This design was run with a modified .lib file in place of the original IHP SG13G2 PDK's. Gate delays, capacitances and power were changed (see the excerpt below), so these are not the results of the original IHP SG13G2. The PDK's .lef, .gds and wire RC files are unchanged.

### src/rtl/vlb_mem_arb_pkg.sv
// Shared types for the walker memory-port arbiter.
// Tags carry the source walker in their MSB.
package vlb_mem_arb_pkg;

   localparam int VLB_IDX_W  = 5;
   localparam int VLB_MCN_W  = 58;
   localparam int VLB_DATA_W = 512;

   localparam logic SRC_ILB = 1'b0;
   localparam logic SRC_DLB = 1'b1;

   typedef struct packed {
      logic [VLB_IDX_W:0]   idx;
      logic [VLB_MCN_W-1:0] mcn;
   } mem_req_t;

   typedef struct packed {
      logic [VLB_IDX_W:0]    idx;
      logic [VLB_DATA_W-1:0] data;
   } mem_res_t;

endpackage

### src/rtl/vlb_mem_arb_slot.sv
// One-entry valid/ready register with a typed payload.
// Accepts a new entry whenever empty or being drained.
module vlb_mem_arb_slot
   import vlb_mem_arb_pkg::*;
#(
   parameter type T = mem_req_t
) (
   input  logic clock,
   input  logic reset,
   input  logic i_valid,
   output logic o_ready,
   input  T     i_data,
   output logic o_valid,
   input  logic i_ready,
   output T     o_data
);

   logic r_v;
   T     r_data;

   assign o_ready = ~r_v | i_ready;
   assign o_valid = r_v;
   assign o_data  = r_data;

   always_ff @(posedge clock) begin
      if (reset) begin
         r_v <= 1'b0;
      end else if (o_ready) begin
         r_v <= i_valid;
      end
   end

   always_ff @(posedge clock) begin
      if (o_ready & i_valid) begin
         r_data <= i_data;
      end
   end

endmodule

### src/rtl/vlb_mem_arb.sv
// Round-robin share of the walker memory port between ilb and dlb walkers.
// Outstanding counters throttle each walker and drive busy_o.
module vlb_mem_arb
   import vlb_mem_arb_pkg::*;
#(
   parameter int IDX_W   = VLB_IDX_W,
   parameter int MCN_W   = VLB_MCN_W,
   parameter int DATA_W  = VLB_DATA_W,
   parameter int MAX_OUT = 8
) (
   input  logic              clock,
   input  logic              reset,
   input  logic              req_i_0_valid,
   output logic              req_i_0_ready,
   input  logic [IDX_W-1:0]  req_i_0_bits_idx,
   input  logic [MCN_W-1:0]  req_i_0_bits_mcn,
   input  logic              req_i_1_valid,
   output logic              req_i_1_ready,
   input  logic [IDX_W-1:0]  req_i_1_bits_idx,
   input  logic [MCN_W-1:0]  req_i_1_bits_mcn,
   output logic              res_o_0_valid,
   input  logic              res_o_0_ready,
   output logic [IDX_W-1:0]  res_o_0_bits_idx,
   output logic [DATA_W-1:0] res_o_0_bits_data,
   output logic              res_o_1_valid,
   input  logic              res_o_1_ready,
   output logic [IDX_W-1:0]  res_o_1_bits_idx,
   output logic [DATA_W-1:0] res_o_1_bits_data,
   output logic              mem_req_o_valid,
   input  logic              mem_req_o_ready,
   output logic [IDX_W:0]    mem_req_o_bits_idx,
   output logic [MCN_W-1:0]  mem_req_o_bits_mcn,
   input  logic              mem_res_i_valid,
   output logic              mem_res_i_ready,
   input  logic [IDX_W:0]    mem_res_i_bits_idx,
   input  logic [DATA_W-1:0] mem_res_i_bits_data,
   output logic              busy_o,
   output logic              err_o
);

   localparam int CW = $clog2(MAX_OUT + 1);

   logic [CW-1:0] r_cnt0, r_cnt1;
   logic          r_last, r_err;

   logic          w_elig0, w_elig1, w_gnt0, w_gnt1;
   logic          w_load, w_acc0, w_acc1;
   logic          w_slot_v, w_rsp_v, w_rsp_rdy, w_sel, w_sel_rdy;
   logic          w_dec0, w_dec1, w_zero0, w_zero1;
   logic [CW-1:0] w_cnt0_nxt, w_cnt1_nxt;
   mem_req_t      w_req_in, w_req_out;
   mem_res_t      w_res_in, w_res_out;

   assign w_elig0 = req_i_0_valid & (r_cnt0 != CW'(MAX_OUT));
   assign w_elig1 = req_i_1_valid & (r_cnt1 != CW'(MAX_OUT));
   // r_last names the previous winner; on a tie the other source goes
   assign w_gnt0  = w_elig0 & (~w_elig1 | (r_last == SRC_DLB));
   assign w_gnt1  = w_elig1 & (~w_elig0 | (r_last == SRC_ILB));

   assign req_i_0_ready = w_load & w_gnt0 & ~reset;
   assign req_i_1_ready = w_load & w_gnt1 & ~reset;
   assign w_acc0 = req_i_0_valid & req_i_0_ready;
   assign w_acc1 = req_i_1_valid & req_i_1_ready;

   always_comb begin
      w_req_in.idx = {SRC_ILB, req_i_0_bits_idx};
      w_req_in.mcn = req_i_0_bits_mcn;
      if (w_gnt1) begin
         w_req_in.idx = {SRC_DLB, req_i_1_bits_idx};
         w_req_in.mcn = req_i_1_bits_mcn;
      end
   end

   vlb_mem_arb_slot #(.T(mem_req_t)) u_req_slot (
      .clock   (clock),
      .reset   (reset),
      .i_valid ((w_elig0 | w_elig1) & ~reset),
      .o_ready (w_load),
      .i_data  (w_req_in),
      .o_valid (w_slot_v),
      .i_ready (mem_req_o_ready),
      .o_data  (w_req_out)
   );

   assign mem_req_o_valid    = w_slot_v & ~reset;
   assign mem_req_o_bits_idx = w_req_out.idx;
   assign mem_req_o_bits_mcn = w_req_out.mcn;

   assign w_res_in.idx  = mem_res_i_bits_idx;
   assign w_res_in.data = mem_res_i_bits_data;
   assign w_sel     = (w_res_out.idx[IDX_W] == SRC_DLB);
   assign w_sel_rdy = w_sel ? res_o_1_ready : res_o_0_ready;

   vlb_mem_arb_slot #(.T(mem_res_t)) u_rsp_slot (
      .clock   (clock),
      .reset   (reset),
      .i_valid (mem_res_i_valid & ~reset),
      .o_ready (w_rsp_rdy),
      .i_data  (w_res_in),
      .o_valid (w_rsp_v),
      .i_ready (w_sel_rdy),
      .o_data  (w_res_out)
   );

   assign mem_res_i_ready   = w_rsp_rdy & ~reset;
   assign res_o_0_valid     = w_rsp_v & ~w_sel & ~reset;
   assign res_o_1_valid     = w_rsp_v & w_sel & ~reset;
   assign res_o_0_bits_idx  = w_res_out.idx[IDX_W-1:0];
   assign res_o_1_bits_idx  = w_res_out.idx[IDX_W-1:0];
   assign res_o_0_bits_data = w_res_out.data;
   assign res_o_1_bits_data = w_res_out.data;

   assign w_dec0  = res_o_0_valid & res_o_0_ready;
   assign w_dec1  = res_o_1_valid & res_o_1_ready;
   assign w_zero0 = (r_cnt0 == '0);
   assign w_zero1 = (r_cnt1 == '0);
   // a return with nothing outstanding must not wrap the counter
   assign w_cnt0_nxt = r_cnt0 + CW'(w_acc0) - CW'(w_dec0 & ~w_zero0);
   assign w_cnt1_nxt = r_cnt1 + CW'(w_acc1) - CW'(w_dec1 & ~w_zero1);

   always_ff @(posedge clock) begin
      if (reset) begin
         r_cnt0 <= '0;
         r_cnt1 <= '0;
         r_last <= SRC_DLB;
         r_err  <= 1'b0;
      end else begin
         r_cnt0 <= w_cnt0_nxt;
         r_cnt1 <= w_cnt1_nxt;
         if (w_acc0 | w_acc1) begin
            r_last <= w_acc1;
         end
         if ((w_dec0 & w_zero0) | (w_dec1 & w_zero1)) begin
            r_err <= 1'b1;
         end
      end
   end

   assign busy_o = (w_slot_v | w_rsp_v | ~w_zero0 | ~w_zero1) & ~reset;
   assign err_o  = r_err & ~reset;

endmodule

### config.mk
export PLATFORM = ihp-sg13g2
export DESIGN_NAME = vlb_mem_arb
export DESIGN_NICKNAME = d
export VERILOG_FILES = /design/src/rtl/vlb_mem_arb_pkg.sv /design/src/rtl/vlb_mem_arb_slot.sv /design/src/rtl/vlb_mem_arb.sv
export SDC_FILE = /design/constraint.sdc
export NUM_CORES = 1
export LEC_CHECK = 0
export ABC_AREA = 1
export BUFFER_PORTS_ARGS = -buffer_cell sg13g2_buf_2
export CAP_MARGIN = 20
export CORE_AREA = 20 20 576 579
export DETAILED_ROUTE_END_ITERATION = 10
export DIE_AREA = 0 0 596 599
export HOLD_SLACK_MARGIN = 0.08
export LIB_FILES = /design/modified/sg13g2_stdcell_typ_1p20V_25C.lib
export PLACE_DENSITY = 0.42
export SLEW_MARGIN = 20
export SYNTH_ARGS = -nofsm -noshare
export SYNTH_HDL_FRONTEND = slang
export SYNTH_SLANG_ARGS = --single-unit
### constraint.sdc
create_clock -name clock -period 1.57 [get_ports clock]
set_input_delay 0.314 -clock clock [delete_from_list [all_inputs] [get_ports clock]]
set_output_delay 0.314 -clock clock [all_outputs]
set_load 0.1 [all_outputs]
### ihp-sg13g2_excerpts/config.mk
# Some lines of ihp-sg13g2/config.mk
# The design's config.mk overrides what is set with ?=.
export DONT_USE_CELLS += \
sg13g2_lgcp_1 \
sg13g2_sighold \
sg13g2_slgcp_1 \
sg13g2_dfrbp_2
export MIN_ROUTING_LAYER    ?= Metal2
export MAX_ROUTING_LAYER    ?= Metal5
### ihp-sg13g2_excerpts/tech.lef
# Some lines of ihp-sg13g2/lef/sg13g2_tech.lef
LAYER Metal2
  TYPE ROUTING ;
  DIRECTION VERTICAL ;
  PITCH 0.48 ;
  WIDTH 0.20 ;
END Metal2
LAYER Metal3
  TYPE ROUTING ;
  DIRECTION HORIZONTAL ;
  PITCH 0.42 ;
  WIDTH 0.20 ;
END Metal3
LAYER Metal4
  TYPE ROUTING ;
  DIRECTION VERTICAL ;
  PITCH 0.48 ;
  WIDTH 0.20 ;
END Metal4
LAYER Metal5
  TYPE ROUTING ;
  DIRECTION HORIZONTAL ;
  PITCH 0.42 ;
  WIDTH 0.20 ;
END Metal5
# Some lines of ihp-sg13g2/lef/sg13g2_stdcell.lef
SITE CoreSite
  CLASS CORE ;
  SIZE 0.48 BY 3.78 ;
END CoreSite
### ihp-sg13g2_excerpts/setRC.tcl
# Some lines of ihp-sg13g2/setRC.tcl
# Resistance in kohm and capacitance in pF, per um of wire. Final timing uses extracted values instead.
set_layer_rc -layer Metal2 -resistance 2.53519E-03 -capacitance 1.69121E-04
set_layer_rc -layer Metal3 -resistance 1.54329E-03 -capacitance 1.82832E-04
set_layer_rc -layer Metal4 -resistance 6.31424E-04 -capacitance 1.66454E-04
set_layer_rc -layer Metal5 -resistance 6.84051E-04 -capacitance 8.57431E-05
set_wire_rc -signal -resistance 2.07259E-03 -capacitance 1.73072E-04
set_wire_rc -clock -resistance 2.48603E-03 -capacitance 1.44812E-04
### ihp-sg13g2_excerpts/modified/cells.lib
/* modified .lib (not the original values) */
/* An excerpt, not the whole library; the values are the modified ones that the flow read. It holds,
   for a selection of cell families, the type with the most instances after synthesis of run 1. Some
   cells of the worst setup path after synthesis of run 1 are included. Delay tables are given for
   some arcs of that path, cut to the rows and columns near its slews and loads. Where several
   tables fit an arc's edges, the slowest sets its delay; tables that set no delay on this path are
   left out. The other tables are samples, cut to their first index points. Everything else is left
   out. */
/* /design/modified/sg13g2_stdcell_typ_1p20V_25C.lib (modified) */
library (sg13g2_stdcell_typ_1p20V_25C) {
  delay_model : table_lookup;
  capacitive_load_unit (1,pf);
  leakage_power_unit : "1pW";
  time_unit : "1ns";
  voltage_unit : "1V";
  input_threshold_pct_fall : 50;
  input_threshold_pct_rise : 50;
  nom_voltage : 1.2;
  output_threshold_pct_fall : 50;
  output_threshold_pct_rise : 50;
  slew_lower_threshold_pct_fall : 20;
  slew_lower_threshold_pct_rise : 20;
  slew_upper_threshold_pct_fall : 80;
  slew_upper_threshold_pct_rise : 80;
  power_lut_template (POWER_7x7ds1) {
    variable_1 : input_transition_time;
    variable_2 : total_output_net_capacitance;
  }
  lu_table_template (TIMING_DELAY_7x7ds1) {
    variable_1 : input_net_transition;
    variable_2 : total_output_net_capacitance;
  }
  power_lut_template (passive_POWER_7x1ds1) {
    variable_1 : input_transition_time;
  }
  cell (sg13g2_a21oi_1) {
    area : 9.072;
    cell_leakage_power : 52.6594;
    pin (Y) {
      direction : "output";
      function : "!((A1*A2)+B1)";
      timing () {
        related_pin : "A1";
        timing_sense : negative_unate;
        timing_type : combinational;
        cell_rise (TIMING_DELAY_7x7ds1) {
          index_1 ("0.0186, 0.0966");
          index_2 ("0.001, 0.0234, 0.039");
          values ( \
            "0.0525394, 0.200147, 0.300984", \
            "0.0813655, 0.236501, 0.337813" \
          );
        }
      }
    }
    pin (A1) {
      direction : "input";
      capacitance : 0.00331531;
    }
    pin (A2) {
      direction : "input";
      capacitance : 0.00335444;
    }
    pin (B1) {
      direction : "input";
      capacitance : 0.00316612;
    }
  }
  cell (sg13g2_and2_1) {
    area : 9.072;
    cell_leakage_power : 66.0528;
    pin (X) {
      direction : "output";
      function : "(A*B)";
      timing () {
        related_pin : "A";
        timing_sense : positive_unate;
        timing_type : combinational;
        cell_rise (TIMING_DELAY_7x7ds1) {
          index_1 ("0.6408, 1.263, 2.5074");
          index_2 ("0.001, 0.0234");
          values ( \
            "0.242272, 0.345649", \
            "0.310758, 0.431247", \
            "0.402296, 0.55093" \
          );
        }
      }
    }
    pin (A) {
      direction : "input";
      capacitance : 0.00239001;
    }
    pin (B) {
      direction : "input";
      capacitance : 0.00238395;
    }
  }
  cell (sg13g2_buf_1) {
    area : 7.2576;
    cell_leakage_power : 81.6346;
    pin (X) {
      direction : "output";
      function : "A";
      internal_power () {
        related_pin : "A";
        rise_power (POWER_7x7ds1) {
          index_1 ("0.0186, 0.0966");
          index_2 ("0.001, 0.0234");
          values ( \
            "0.00388581, 0.00416461", \
            "0.00370127, 0.00392979" \
          );
        }
      }
    }
    pin (A) {
      direction : "input";
      capacitance : 0.00183335;
    }
  }
  cell (sg13g2_buf_4) {
    area : 14.5152;
    pin (X) {
      direction : "output";
      function : "A";
      timing () {
        related_pin : "A";
        timing_sense : positive_unate;
        timing_type : combinational;
        cell_rise (TIMING_DELAY_7x7ds1) {
          index_1 ("0.0186, 0.0966");
          index_2 ("0.001, 0.0936");
          values ( \
            "0.0786576, 0.162584", \
            "0.124944, 0.210183" \
          );
        }
      }
    }
    pin (A) {
      direction : "input";
      capacitance : 0.00299874;
    }
  }
  cell (sg13g2_dfrbpq_1) {
    area : 48.9888;
    cell_leakage_power : 245.048;
    pin (Q) {
      direction : "output";
      function : "IQ";
      timing () {
        related_pin : "CLK";
        timing_sense : non_unate;
        timing_type : rising_edge;
        cell_rise (TIMING_DELAY_7x7ds1) {
          index_1 ("0.0186, 0.0966");
          index_2 ("0.001, 0.0234, 0.039");
          values ( \
            "0.239157, 0.338981, 0.405254", \
            "0.296641, 0.397344, 0.463795" \
          );
        }
      }
    }
    pin (CLK) {
      direction : "input";
      capacitance : 0.00304665;
      internal_power () {
        rise_power (passive_POWER_7x1ds1) {
          index_1 ("0.0186, 0.0966, 0.174");
          values ( \
            "0.00894791, 0.00863501, 0.00865639" \
          );
        }
      }
    }
    pin (D) {
      direction : "input";
      capacitance : 0.00156158;
    }
    pin (RESET_B) {
      direction : "input";
      capacitance : 0.00559533;
    }
    ff (IQ,IQN) {
      clear : "RESET_B'";
      clocked_on : "CLK";
      next_state : "D";
    }
  }
  cell (sg13g2_inv_1) {
    area : 5.4432;
    cell_leakage_power : 44.1022;
    pin (Y) {
      direction : "output";
      function : "!(A)";
      timing () {
        related_pin : "A";
        timing_sense : negative_unate;
        timing_type : combinational;
        cell_fall (TIMING_DELAY_7x7ds1) {
          index_1 ("0.0186, 0.0966");
          index_2 ("0.001, 0.0234");
          values ( \
            "0.0192873, 0.0699838", \
            "0.0384937, 0.114314" \
          );
        }
      }
    }
    pin (A) {
      direction : "input";
      capacitance : 0.00309685;
    }
  }
  cell (sg13g2_mux2_1) {
    area : 18.144;
    cell_leakage_power : 187.218;
    pin (X) {
      direction : "output";
      function : "(!S*A0)+(S*A1)";
      timing () {
        related_pin : "S";
        timing_sense : negative_unate;
        timing_type : combinational;
        when : "(A0 * !A1)";
        cell_fall (TIMING_DELAY_7x7ds1) {
          index_1 ("0.0966, 0.174");
          index_2 ("0.001, 0.0234");
          values ( \
            "0.165112, 0.228477", \
            "0.185535, 0.248787" \
          );
        }
      }
      internal_power () {
        related_pin : "S";
        rise_power (POWER_7x7ds1) {
          index_1 ("0.0186, 0.0966, 0.174");
          index_2 ("0.001, 0.0234");
          values ( \
            "0.00735218, 0.00766047", \
            "0.0072782, 0.00757085", \
            "0.00725293, 0.00748823" \
          );
        }
      }
    }
    pin (A0) {
      direction : "input";
      capacitance : 0.00297519;
    }
    pin (A1) {
      direction : "input";
      capacitance : 0.00308653;
    }
    pin (S) {
      direction : "input";
      capacitance : 0.00540383;
    }
  }
  cell (sg13g2_nand2_1) {
    area : 7.2576;
    cell_leakage_power : 66.6214;
    pin (Y) {
      direction : "output";
      function : "!(A*B)";
    }
    pin (A) {
      direction : "input";
      capacitance : 0.00320338;
    }
    pin (B) {
      direction : "input";
      capacitance : 0.00330571;
    }
  }
  cell (sg13g2_nand2_2) {
    area : 10.8864;
    pin (Y) {
      direction : "output";
      function : "!(A*B)";
      timing () {
        related_pin : "A";
        timing_sense : negative_unate;
        timing_type : combinational;
        cell_rise (TIMING_DELAY_7x7ds1) {
          index_1 ("0.0186, 0.0966");
          index_2 ("0.001, 0.0468, 0.078");
          values ( \
            "0.0353695, 0.149979, 0.225014", \
            "0.0674214, 0.223779, 0.301418" \
          );
        }
      }
    }
    pin (A) {
      direction : "input";
      capacitance : 0.0062067;
    }
    pin (B) {
      direction : "input";
      capacitance : 0.00634157;
    }
  }
  cell (sg13g2_nor2_1) {
    area : 7.2576;
    pin (Y) {
      direction : "output";
      function : "!(A+B)";
      timing () {
        related_pin : "B";
        timing_sense : negative_unate;
        timing_type : combinational;
        cell_rise (TIMING_DELAY_7x7ds1) {
          index_1 ("0.0186, 0.0966");
          index_2 ("0.039, 0.0648, 0.108");
          values ( \
            "0.407604, 0.641769, 1.03401", \
            "0.463542, 0.69861, 1.09151" \
          );
        }
      }
    }
    pin (A) {
      direction : "input";
      capacitance : 0.00282783;
    }
    pin (B) {
      direction : "input";
      capacitance : 0.00271473;
    }
  }
  cell (sg13g2_nor2b_1) {
    area : 9.072;
    cell_leakage_power : 53.4058;
    pin (Y) {
      direction : "output";
      function : "!(A+!B_N)";
    }
    pin (A) {
      direction : "input";
      capacitance : 0.00271884;
    }
    pin (B_N) {
      direction : "input";
      capacitance : 0.00210731;
    }
  }
  cell (sg13g2_o21ai_1) {
    area : 9.072;
    cell_leakage_power : 69.652;
    pin (Y) {
      direction : "output";
      function : "!((A1+A2)*B1)";
      timing () {
        related_pin : "A2";
        timing_sense : negative_unate;
        timing_type : combinational;
        cell_fall (TIMING_DELAY_7x7ds1) {
          index_1 ("0.0186, 0.0966");
          index_2 ("0.001, 0.0234");
          values ( \
            "0.0369631, 0.125653", \
            "0.0588117, 0.158617" \
          );
        }
      }
    }
    pin (A1) {
      direction : "input";
      capacitance : 0.00289953;
    }
    pin (A2) {
      direction : "input";
      capacitance : 0.00287292;
    }
    pin (B1) {
      direction : "input";
      capacitance : 0.00276028;
    }
  }
  cell (sg13g2_tiehi) {
    area : 7.2576;
    cell_leakage_power : 40.6463;
    pin (L_HI) {
      direction : "output";
      function : "1";
    }
  }
  cell (sg13g2_xnor2_1) {
    area : 14.5152;
    cell_leakage_power : 165.552;
    pin (Y) {
      direction : "output";
      function : "!(A^B)";
      timing () {
        related_pin : "A";
        timing_sense : non_unate;
        timing_type : combinational;
        cell_rise (TIMING_DELAY_7x7ds1) {
          index_1 ("0.0186, 0.0966, 0.174");
          index_2 ("0.001, 0.0234");
          values ( \
            "0.0576599, 0.1976", \
            "0.0868541, 0.231698", \
            "0.10499, 0.261149" \
          );
        }
      }
    }
    pin (A) {
      direction : "input";
      capacitance : 0.00550935;
    }
    pin (B) {
      direction : "input";
      capacitance : 0.00498654;
    }
  }
}
Results with the modified .lib:
* The excerpt's cells in the synthesized netlist of run 1
** Instances and area
- buf_1 :: number 1072, area 7780.1 µm²
- dfrbpq_1 :: number 594, area 29099.3 µm²
- mux2_1 :: number 518, area 9398.6 µm²
- o21ai_1 :: number 152, area 1378.9 µm²
- nand2_1 :: number 68, area 493.5 µm²
- nor2b_1 :: number 63, area 571.5 µm²
- inv_1 :: number 24, area 130.6 µm²
- nor2_1 :: number 17, area 123.4 µm²
- a21oi_1 :: number 10, area 90.7 µm²
- buf_4 :: number 6, area 87.1 µm²
- nand2_2 :: number 4, area 43.5 µm²
- xnor2_1 :: number 3, area 43.5 µm²
- and2_1 :: number 3, area 27.2 µm²
- tiehi :: number 1, area 7.3 µm²
- other types (13) :: number 81, area 874.5 µm²
- total :: number 2616, area 50150.0 µm²

* Worst setup path after synthesis of run 1, arc by arc
OpenSTA, ideal clock, no wires.
** Launch
- Path type :: flip-flop to flip-flop
- Clock arrival at the launching flip-flop :: 0.0000 ns
** Arcs
- dfrbpq_1 :: timing arc CLK -> Q, transitions rise -> rise, slew at the input 0.0000 ns, load capacitance 0.0031 pF, arc delay 0.2349 ns, arrival at the output 0.2349 ns
- buf_4 :: timing arc A -> X, transitions rise -> rise, slew at the input 0.0387 ns, load capacitance 0.0130 pF, arc delay 0.1016 ns, arrival at the output 0.3365 ns
- inv_1 :: timing arc A -> Y, transitions rise -> fall, slew at the input 0.0348 ns, load capacitance 0.0061 pF, arc delay 0.0360 ns, arrival at the output 0.3725 ns
- nand2_2 :: timing arc A -> Y, transitions fall -> rise, slew at the input 0.0273 ns, load capacitance 0.0084 pF, arc delay 0.0582 ns, arrival at the output 0.4307 ns
- o21ai_1 :: timing arc A2 -> Y, transitions rise -> fall, slew at the input 0.0561 ns, load capacitance 0.0054 pF, arc delay 0.0658 ns, arrival at the output 0.4964 ns
- nor2_1 :: timing arc B -> Y, transitions fall -> rise, slew at the input 0.0469 ns, load capacitance 0.1024 pF, arc delay 1.0039 ns, arrival at the output 1.5004 ns
- and2_1 :: timing arc A -> X, transitions rise -> rise, slew at the input 1.3295 ns, load capacitance 0.0019 pF, arc delay 0.3203 ns, arrival at the output 1.8207 ns
- buf_1 :: timing arc A -> X, transitions rise -> rise, slew at the input 0.0753 ns, load capacitance 0.0040 pF, arc delay 0.0919 ns, arrival at the output 1.9126 ns
- buf_2 :: timing arc A -> X, transitions rise -> rise, slew at the input 0.0321 ns, load capacitance 0.0133 pF, arc delay 0.0904 ns, arrival at the output 2.0030 ns
- buf_2 :: timing arc A -> X, transitions rise -> rise, slew at the input 0.0437 ns, load capacitance 0.0479 pF, arc delay 0.1556 ns, arrival at the output 2.1586 ns
- buf_2 :: timing arc A -> X, transitions rise -> rise, slew at the input 0.1183 ns, load capacitance 0.0545 pF, arc delay 0.2029 ns, arrival at the output 2.3614 ns
- mux2_1 :: timing arc S -> X, transitions rise -> fall, slew at the input 0.1336 ns, load capacitance 0.0016 pF, arc delay 0.1765 ns, arrival at the output 2.5379 ns
** At the end point
- Arrival time :: 2.5379 ns
- Required time :: 1.3841 ns
- Path slack :: -1.1538 ns

Results with the modified .lib:
==> results by group, run 1 <==
Route
  – Initial drt markers: 1074
  – Mean routed wirelength per cell: 53.4 µm
  – Via count: 23900
  – Detail Route Antenna Nets: 0
  – Remaining DRCs: 0
  – Vias per Instance: 4.92
  – WL final: 259000 µm
  – DRT Pass-1 Iters: 4

Worst setup path
  – CP peak stage delay: 0.28 ns
  – Worst-path maximum fanout: 4
  – Critical path capture point type: flop
  – Cell family with most CP delay: compound AO/OA/AOI/OAI gates
  – Crit Path Category: reg2reg
  – Crit-path cells: nor2_2 > nand2_2 > o21ai_1 > o21ai_1 > buf_1 > buf_1 > o21ai_1 > buf_2 > inv_4 > o21ai_1 > nor2_2 > o21ai_1 > a21oi_1 > nor2_1
  – R2r startpoint: r_cnt0[2]
  – Most used cell, CP: o21ai_1
  – CP required: 1.76 ns
  – Worst Path Buf+Inv: 4
  – Critical path's slowest cell: dfrbpq_2
  – Cell count of the worst reg-to-reg path: 14
  – Worst r2r dst: r_cnt1[3]
  – Startpoint class of the critical path: flop
  – Worst R2R Setup Slack: -0.34 ns
  – Worst Path Arrival: 2.10 ns

Die
  – Site Rows: 147
  – Starting Density: 0.162
  – Die area: 357000 µm²
  – Number of I/O pins: 1758
  – Die X: 596 µm
  – Die height: 599 µm
  – Tapcell count: 0
  – Area of the core: 309000 µm²

STA
  – Crit share post-route: 1.22
  – RSZ-0062 raised after global routing: true
  – Worst-Margin Slew: 0.388 ns
  – Post-route worst setup slack: -0.339 ns
  – Clock Skew: 0.0192 ns
  – FMAX: 524 MHz
  – Max-fanout violation count: 1
  – Sum Neg Setup Slack: -65.20 ns
  – Max-slew violations: 0
  – Crit path time final: 1.91 ns
  – WHS: 0.198 ns
  – Final setup fails: 597
  – Slew margin rel.: 0.845
  – Final Hold Viols: 0

Placement
  – Post-DP HPWL: 228000 µm
  – Setup WS pre-CTS: -0.736 ns
  – RD Place Congestion: 0.685
  – Placed insts: 4080
  – Post-DP Area: 63900 µm²
  – Number of port buffers: 1757

Cells and area
  – Layout cell share with drive strength beyond 1: 0.450
  – Final core occ: 0.277
  – Most common library cell in the layout ignoring fill and taps: buf_2
  – Fin nets: 5501
  – P&R area growth vs syn: 70.7%
  – Most frequent cells in the layout: 1775 x buf_2, 596 x dlygate4sd3_1, 594 x tiehi
  – Filler cells: 20500
  – Antenna Cells: 0
  – Design Area, Final: 85600 µm²
  – Post-Layout Cell Count: 4855

Hold path
  – Min-Delay Endpoint: u_req_slot.o_data[45]
  – WHS Path Cells: 3
  – Hold path startpoint: req_i_0_bits_mcn[45]
  – Min-Delay Path Class: in2reg

Global routing
  – Initial antenna violation count: 9
  – Global route overflow: 0
  – Global Route Usage Sum: 0.0900
  – Pin count of the biggest net entering global routing: 17
  – Number of global-route vias before repair: 26500
  – First-pass GRT wire length: 324000 µm

Logic synthesis
  – Largest area contributor in the netlist: dfrbpq_1
  – Synth top area cells: dfrbpq_1 58%, mux2_1 19%, buf_1 16%
  – Share of the synthesized area in the top cell type: 0.580
  – Main combinational cell family by area after synthesis: multiplexers
  – Sequential element share of the synthesized area: 0.580
  – Area share of and/or/nand/nor cells after synthesis: 0.0283
  – XOR/XNOR Fraction of Synth Area: 0.00145
  – Compound-Gate Fraction of Synth Area: 0.0298
  – Mapped cell area: 50200 µm²
  – FF+latch count, synth: 594
  – Proportion of synthesized area in mux cells: 0.187
  – Syn avg cell area: 19.2 µm²
  – Synth Instances: 2616
  – Yosys cell types: 27
  – Warning count from the yosys run: 1

CTS
  – Bufs on Longest Clock Path: 3
  – Clock insertion delay at the later pin of the skew report: 0.40 ns
  – Root Driver: buf_16
  – TritonCTS Buffers: 92
  – Sink Count: 594
  – Clock transition at path regs: 0.03 ns
  – CTS tree: built
  – H-tree levels: 4

Power
  – P_leak: 10300 nW
  – P_int: 31.0 mW
  – Peak VDD IR: 16300 µV
  – Clock share of power: 0.175
  – Power per cell area: 741 nW/µm²
  – Share of power burned in combinational logic: 0.480
  – Total Power: 63.4 mW
  – Switch Pwr: 32.4 mW
  – Switching share of power: 0.511
  – Flop pwr share: 0.345

Status
  – Failing checks: fanout limit, setup timing
  – Status: finished, violations left

Job
  – # Max-Cap Violations: 0
-- power by group through the flow --
stage                     sequential (mW)  clock [mW]  combinational, mW
after floorplan                      22.2           0               22.1
after global placement               22.0           0               28.7
after detailed placement             22.0           0               28.7
after CTS                            21.9        11.3               30.4
after global routing                 22.3        11.9               31.3
final                                21.9        11.1               30.4
-- how the worst max path moves through the flow --
| stage | start | end | cells past startpoint |
|---|---|---|---|
| 3_3_place_gp | res_o_1_ready | u_rsp_slot.o_data[255] | 11 |
| 6_report | r_cnt0[2] | r_cnt1[3] | 14 |
| 3_5_place_dp | res_o_1_ready | u_rsp_slot.o_data[255] | 11 |
| 2_1_floorplan | r_cnt1[1] | r_cnt0[3] | 13 |
| 4_1_cts | r_cnt0[1] | req_i_1_ready | 8 |
| 5_1_grt | r_cnt0[2] | req_i_1_ready | 8 |
-- state kept, by name, indices dropped and copies added (netlist names) --
| register | cells |
|---|---|
| u_rsp_slot.o_data | 518 |
| r_err | 1 |
| u_req_slot.o_valid | 1 |
| u_req_slot.o_data | 64 |
| r_cnt0 | 4 |
| r_cnt1 | 4 |
| r_last | 1 |
| u_rsp_slot.o_valid | 1 |
-- metal layers --
metal   vias up  wire length [µm]  GRT usage
Metal5        -              2690    0.00330
Metal4       65              4850    0.00539
Metal2    11500            128000      0.198
Metal3      325            124000      0.156
Metal1    12000                 -          -
-- kinds of logic after synthesis --
logic type / count (synthesis)
and+or+nand+nor: 170
AOI/OAI and AO/OA: 164
buffers and inverters: 1164
xor gates and xnor gates: 5
muxes: 518
DFF: 594
other: 1
-- worst min-delay path, delay by kind of cell --
family | cells | cell delay, ns
simple gates | 1 | 0.09
buf+inv | 1 | 0.06
compound gates | 1 | 0.06
-- area by class of cell --
| class | count | area (µm²) | area share |
|---|---|---|---|
| clock inverters | 3 | 21.8 | 0.000254 |
| inverters | 30 | 205 | 0.00240 |
| clock buffers | 97 | 4400 | 0.0514 |
| multi-input cells | 857 | 12600 | 0.148 |
| tie cells | 594 | 4310 | 0.0504 |
| flip-flops and latches | 594 | 29100 | 0.340 |
| repair buffers | 2680 | 34900 | 0.408 |
-- synthesized netlist by cell type, drive strengths merged --
master and count:
xor2 2, nand2 72, nand3 1, and2 3, a22oi 1, a21oi 10
mux2 518, a21o 1, nor4 1, nor3 4, buf 1134, nor2b 65
dfrbpq 594, nor2 24, inv 30, xnor2 3, tiehi 1, o21ai 152
-- repair_timing --
action	4_1_cts	5_1_grt
gates resized for setup	598	158
hold buffers	563	33
setup endpoints to repair	771	1237
pin swaps	28	68
gates cloned	0	0
setup buffers	108	41
endpoints found under the hold margin	553	29
(Power assumes the default switching activity.)
==> inputs of run 2 (changes only) <==
--- a/config.mk
+++ b/config.mk
@@ -13,7 +13,7 @@
 export DIE_AREA = 0 0 596 599
 export HOLD_SLACK_MARGIN = 0.08
 export LIB_FILES = /design/modified/sg13g2_stdcell_typ_1p20V_25C.lib
-export PLACE_DENSITY = 0.42
+export PLACE_DENSITY_LB_ADDON = 0.12
 export SLEW_MARGIN = 20
 export SYNTH_ARGS = -nofsm -noshare
 export SYNTH_HDL_FRONTEND = slang
Results with the modified .lib:
==> results by group, run 2 (synthesis results as in run 1) <==
Status
  – Status: finished, violations left
  – Failing checks: fanout limit, setup timing

Die
  – Die X: 596 µm
  – Starting Density: 0.162
  – Die area: 357000 µm²
  – Tapcell count: 0
  – Number of I/O pins: 1758
  – Die height: 599 µm
  – Site Rows: 147
  – Area of the core: 309000 µm²

Power
  – Peak VDD IR: 19000 µV
  – Power per cell area: 743 nW/µm²
  – P_leak: 10300 nW

STA
  – Max-slew violations: 0
  – Crit share post-route: 1.18
  – Max-fanout violation count: 1
  – Final setup fails: 558
  – Worst-Margin Slew: 0.392 ns
  – Crit path time final: 1.86 ns
  – FMAX: 539 MHz
  – Clock Skew: 0.00869 ns
  – Post-route worst setup slack: -0.287 ns
  – Slew margin rel.: 0.844
  – Final Hold Viols: 0
  – RSZ-0062 raised after global routing: true

Cells and area
  – Layout cell share with drive strength beyond 1: 0.435
  – Register Area: 29100 µm²
  – Most common library cell in the layout ignoring fill and taps: buf_2
  – Filler cells: 20900
  – Area occupied by multi-input gates: 12600 µm²
  – Design Area, Final: 84200 µm²
  – Most frequent cells in the layout: 1776 x buf_2, 635 x dlygate4sd3_1, 594 x tiehi
  – Fin nets: 5529
  – Max FFs per register: 518
  – Final core occ: 0.273
  – Post-Layout Cell Count: 4883
  – P&R area growth vs syn: 67.9%

Route
  – Metal3 wire length: 122000 µm
  – Initial drt markers: 872
  – Mean routed wirelength per cell: 50.8 µm
  – Vias per Instance: 4.78
  – WL final: 248000 µm
  – Detail Route Antenna Nets: 0
  – Via count: 23300
  – DR WL Metal4: 2660 µm
  – Metal2 Wirelength: 123000 µm
  – DRT Pass-1 Iters: 4
  – Remaining DRCs: 0

Global routing
  – Pin count of the biggest net entering global routing: 17
  – Number of global-route vias before repair: 26300
  – Initial antenna violation count: 5
  – First-pass GRT wire length: 310000 µm
  – Global Route Usage Sum: 0.0856
  – Global route overflow: 0

Placement
  – Post-DP Area: 63900 µm²
  – Post-DP HPWL: 218000 µm
  – RD Place Congestion: 0.669
  – Placed insts: 4086
  – Number of port buffers: 1757

Worst setup path
  – CP peak stage delay: 0.28 ns
  – Worst Setup SP: r_cnt0[1]
  – Crit Path Category: reg2reg
  – Startpoint class of the critical path: flop
  – Critical path's slowest cell: dfrbpq_2
  – Worst-path maximum fanout: 3
  – Worst Path Buf+Inv: 5
  – Crit-path cells: nor2_2 > nand2_2 > o21ai_1 > buf_1 > buf_2 > nor2_2 > buf_2 > xnor2_1 > nand2_2 > inv_2 > o21ai_1 > buf_1 > o21ai_1 > o21ai_1 > a21oi_1
  – Critical path capture point type: flop
  – CP required: 1.76 ns
  – Cell family with most CP delay: simple AND/OR/NAND/NOR gates
  – R2r startpoint: r_cnt0[1]
  – Most used cell, CP: o21ai_1
  – Worst Path Arrival: 2.05 ns

Hold path
  – Hold path startpoint: req_i_0_bits_mcn[27]
  – Min-Delay Path Class: in2reg

CTS
  – H-tree levels: 4
  – TritonCTS Buffers: 92
  – Bufs on Longest Clock Path: 3
  – CTS tree: built
  – Sink Count: 594
  – Clock transition at path regs: 0.03 ns
  – Clock insertion delay at the later pin of the skew report: 0.38 ns
  – Root Driver: buf_16

Job
  – # Max-Cap Violations: 0
[run 2: final timing paths]
kind         cells after the start               endpoint  slack, ns
max                             15              r_cnt0[2]      -0.29
min                              3  u_req_slot.o_data[27]       0.23
max reg2reg                     15              r_cnt0[2]      -0.29
min reg2reg                      2                  r_err       0.43
[run 2: through the flow]
| stage | worst slack, ns | setup TNS (ns) | hold slack [ns] | total power, mW |
|---|---|---|---|---|
| CTS | -0.463 | -182.70 | 0.0806 | 62.6 |
| global placement | -0.782 | -369.37 | 0.427 | 50.3 |
| global route | -0.538 | -156.89 | 0.0836 | 64.9 |
| finish | -0.287 | -45.49 | 0.229 | 62.6 |
| detailed placement | -0.772 | -362.82 | 0.424 | 50.2 |
| floorplan | -0.675 | -247.01 | 0.401 | 44.3 |
[run 2: worst min-delay path, cell delays in order]
cell,delay [ns]
buf_2,0.07
nor2b_1,0.09
o21ai_1,0.08
[run 2: metal layers]
metal | part of all wire | up-vias | GRT usage
Metal1 | - | 12000 | -
Metal5 | 0.0039 | - | 0.00118
Metal2 | 0.49 | 11100 | 0.188
Metal4 | 0.011 | 27 | 0.00209
Metal3 | 0.49 | 228 | 0.154
[run 2: layout make-up]
cell class,instances,area share
repair buffers,2708,0.398
flip-flops and latches,594,0.346
multi-input cells,857,0.149
clock buffers,98,0.0528
tie cells,594,0.0512
inverters,30,0.00241
clock inverters,1,0.0000646
diodes,1,0.0000646
[run 2: timing repair]
action                                  4_1_cts  5_1_grt
hold endpoints to repair                    581        0
hold buffers                                635        0
setup buffers                                 9       54
gates resized for setup                      98      449
endpoints found under the setup margin      735      901
pin swaps                                     7       23
[run 2: where the power goes]
| part | switching [mW] | internal (mW) |
|---|---|---|
| Clock | 5.02 | 6.17 |
| Sequential | 2.14 | 19.6 |
| Combinational | 24.7 | 4.95 |
| Total | 31.8 | 30.7 |
==> inputs of run 3 (changes only) <==
--- a/config.mk
+++ b/config.mk
@@ -5,12 +5,11 @@
 export SDC_FILE = /design/constraint.sdc
 export NUM_CORES = 1
 export LEC_CHECK = 0
-export ABC_AREA = 1
 export BUFFER_PORTS_ARGS = -buffer_cell sg13g2_buf_2
 export CAP_MARGIN = 20
-export CORE_AREA = 20 20 576 579
+export CORE_AREA = 20 20 581 584
 export DETAILED_ROUTE_END_ITERATION = 10
-export DIE_AREA = 0 0 596 599
+export DIE_AREA = 0 0 601 604
 export HOLD_SLACK_MARGIN = 0.08
 export LIB_FILES = /design/modified/sg13g2_stdcell_typ_1p20V_25C.lib
 export PLACE_DENSITY_LB_ADDON = 0.12
Results with the modified .lib:
==> results by group, run 3 <==
Status
  – Status: finished, violations left
  – Failing checks: fanout limit, setup timing

Logic synthesis
  – Sequential element share of the synthesized area: 0.569
  – Largest area contributor in the netlist: dfrbpq_1
  – Warning count from the yosys run: 1
  – Yosys cell types: 27
  – Most frequent cells after synthesis: 1041 x buf_1, 650 x mux2_1, 594 x dfrbpq_1, 66 x buf_8, 12 x nor2_1
  – Mapped cell area: 51100 µm²
  – Share of the synthesized area in the top cell type: 0.569
  – Dominant synthesized flop cell: dfrbpq_1
  – Most frequent cell after synthesis: buf_1
  – FF+latch count, synth: 594
  – Synth top area cells: dfrbpq_1 57%, mux2_1 23%, buf_1 15%
  – Synth Instances: 2464
  – Syn avg cell area: 20.8 µm²

Hold path
  – WHS Path Cells: 3
  – Min-Delay Path Class: in2reg
  – Hold path startpoint: req_i_1_bits_mcn[22]
  – Min-Delay Endpoint: u_req_slot.o_data[22]

STA
  – Final Hold Viols: 0
  – RSZ-0062 raised after global routing: true
  – Crit path time final: 1.91 ns
  – Max-fanout violation count: 1
  – Slew margin rel.: 0.860
  – Max-slew violations: 0
  – Post-route worst setup slack: -0.339 ns
  – Clock Skew: 0.0167 ns
  – Final setup fails: 595
  – FMAX: 524 MHz
  – Crit share post-route: 1.22
  – Worst-Margin Slew: 0.350 ns

Die
  – Tapcell count: 0
  – Die height: 604 µm
  – Area of the core: 314000 µm²
  – Die X: 601 µm
  – Site Rows: 148
  – Number of I/O pins: 1758
  – Starting Density: 0.163
  – Die area: 363000 µm²

Route
  – Detail Route Antenna Nets: 0
  – WL final: 238000 µm
  – Initial drt markers: 609
  – Via count: 22300
  – DRT Pass-1 Iters: 4
  – Vias per Instance: 4.79
  – Remaining DRCs: 0
  – Mean routed wirelength per cell: 51.0 µm

Worst setup path
  – Startpoint class of the critical path: flop
  – Worst-path maximum fanout: 8
  – Worst Path Arrival: 2.11 ns
  – Crit Path Category: reg2reg
  – Worst R2R Setup Slack: -0.34 ns
  – Critical path capture point type: flop
  – Worst r2r dst: u_rsp_slot.o_data[184]
  – Cell count of the worst reg-to-reg path: 13
  – CP required: 1.77 ns
  – R2r startpoint: u_rsp_slot.o_data[517]

Placement
  – Number of port buffers: 1757
  – RD Place Congestion: 0.679
  – Setup WS pre-CTS: -1.26 ns
  – Post-DP Area: 63800 µm²
  – Post-DP HPWL: 207000 µm

Global routing
  – First-pass GRT wire length: 296000 µm
  – Initial antenna violation count: 0
  – Global route overflow: 0
  – Global Route Usage Sum: 0.0802
  – Pin count of the biggest net entering global routing: 17
  – Number of global-route vias before repair: 25400

Power
  – Total Power: 61.5 mW
  – Peak VDD IR: 33100 µV
  – Power per cell area: 694 nW/µm²
  – P_leak: 10500 nW

Cells and area
  – Most common library cell in the layout ignoring fill and taps: buf_2
  – Design Area, Final: 88600 µm²
  – Antenna Cells: 0
  – Max FFs per register: 518
  – Layout cell share with drive strength beyond 1: 0.466
  – Most frequent cells in the layout: 1380 x buf_2, 642 x mux2_1, 594 x tiehi
  – P&R area growth vs syn: 73.2%
  – Fin nets: 5304

CTS
  – Bufs on Longest Clock Path: 3
  – Root Driver: buf_16
  – CTS tree: built
  – Clock transition at path regs: 0.03 ns
  – Clock insertion delay at the later pin of the skew report: 0.39 ns
  – Sink Count: 594
  – H-tree levels: 4
  – TritonCTS Buffers: 92

Job
  – # Max-Cap Violations: 0
## run 3: cell types whose count changed after synthesis, sizes merged, moves of 7 or more
cell and change:
mux2 +132, buf -9, nor2b -59, inv -23, o21ai -147, and2 +7
nor2 -12, nand2 -61, nand4 +8
## run 3: power breakdown
group          total (mW)  switching, mW  internal [mW]
Clock                11.1           4.99           6.11
Combinational        28.8           23.0           5.80
Sequential           21.6           2.24           19.4
## run 3: cells by family (layout without fill, tap and decap cells)
family / count (synthesis) / after routing / synth area share
xor+xnor: 3 / 3 / 0.000851
mux: 650 / 650 / 0.231
compound gates: 21 / 21 / 0.00429
buf+inv: 1132 / 2733 / 0.184
flops: 594 / 594 / 0.569
other cells: 1 / 594 / 0.000142
simple gates: 63 / 63 / 0.0115
## run 3: what timing repair did
| action | 4_1_cts | 5_1_grt |
|---|---|---|
| hold buffers | 548 | 2 |
| endpoints found under the setup margin | 763 | 992 |
| gates resized for setup | 425 | 851 |
| pin swaps | 6 | 19 |
| hold endpoints to repair | 535 | 1 |
| gates cloned | 0 | 0 |
| setup buffers | 42 | 78 |
## run 3: worst max-delay path by stage
stage / startpoint / end / slack (ns)
final: u_rsp_slot.o_data[517] / u_rsp_slot.o_data[184] / -0.34
after CTS: r_cnt0[1] / busy_o / -0.51
after global routing: r_cnt1[2] / busy_o / -0.60
after detailed placement: u_rsp_slot.o_data[517] / u_rsp_slot.o_data[258] / -1.26
after floorplan: res_o_0_ready / u_rsp_slot.o_data[432] / -0.33
after global placement: u_rsp_slot.o_data[517] / u_rsp_slot.o_data[340] / -0.96
## run 3: critical path: stages, from the launching register on
cell and delay [ns]:
dfrbpq_2 0.29, buf_2 0.10, nand2_2 0.12, nand3b_1 0.14
and2_2 0.18, and2_2 0.17, buf_2 0.10, buf_8 0.08
buf_16 0.08, buf_16 0.09, buf_16 0.08, buf_16 0.08
buf_16 0.08, mux2_1 0.14
## run 3: routing by layer
metal | wire, µm | GRT usage | up-vias
Metal5 | 1190 | 0.00236 | -
Metal4 | 3200 | 0.00309 | 29
Metal3 | 116000 | 0.143 | 233
Metal2 | 118000 | 0.175 | 10600
Metal1 | - | - | 11500
## run 3: layout make-up
cell class | instances | area [µm²]
inverters | 7 | 38.1
clock inverters | 3 | 23.6
fillers | 20700 | 225000
repair buffers | 2626 | 37900
tie cells | 594 | 4310
multi-input cells | 737 | 12700
clock buffers | 97 | 4400
flip-flops and latches | 594 | 29200
## run 3: per-stage QoR
step / instances / util / setup TNS [ns] / hold WS, ns
after floorplan: 3057 / - / -170.85 / 0.410
after global placement: 3905 / 0.203 / -466.08 / 0.418
after detailed placement: 3908 / 0.203 / -461.18 / 0.418
after CTS: 4597 / 0.262 / -210.20 / 0.0801
after global routing: 4658 / 0.282 / -232.38 / 0.0784
final: 4658 / 0.282 / -132.18 / 0.256
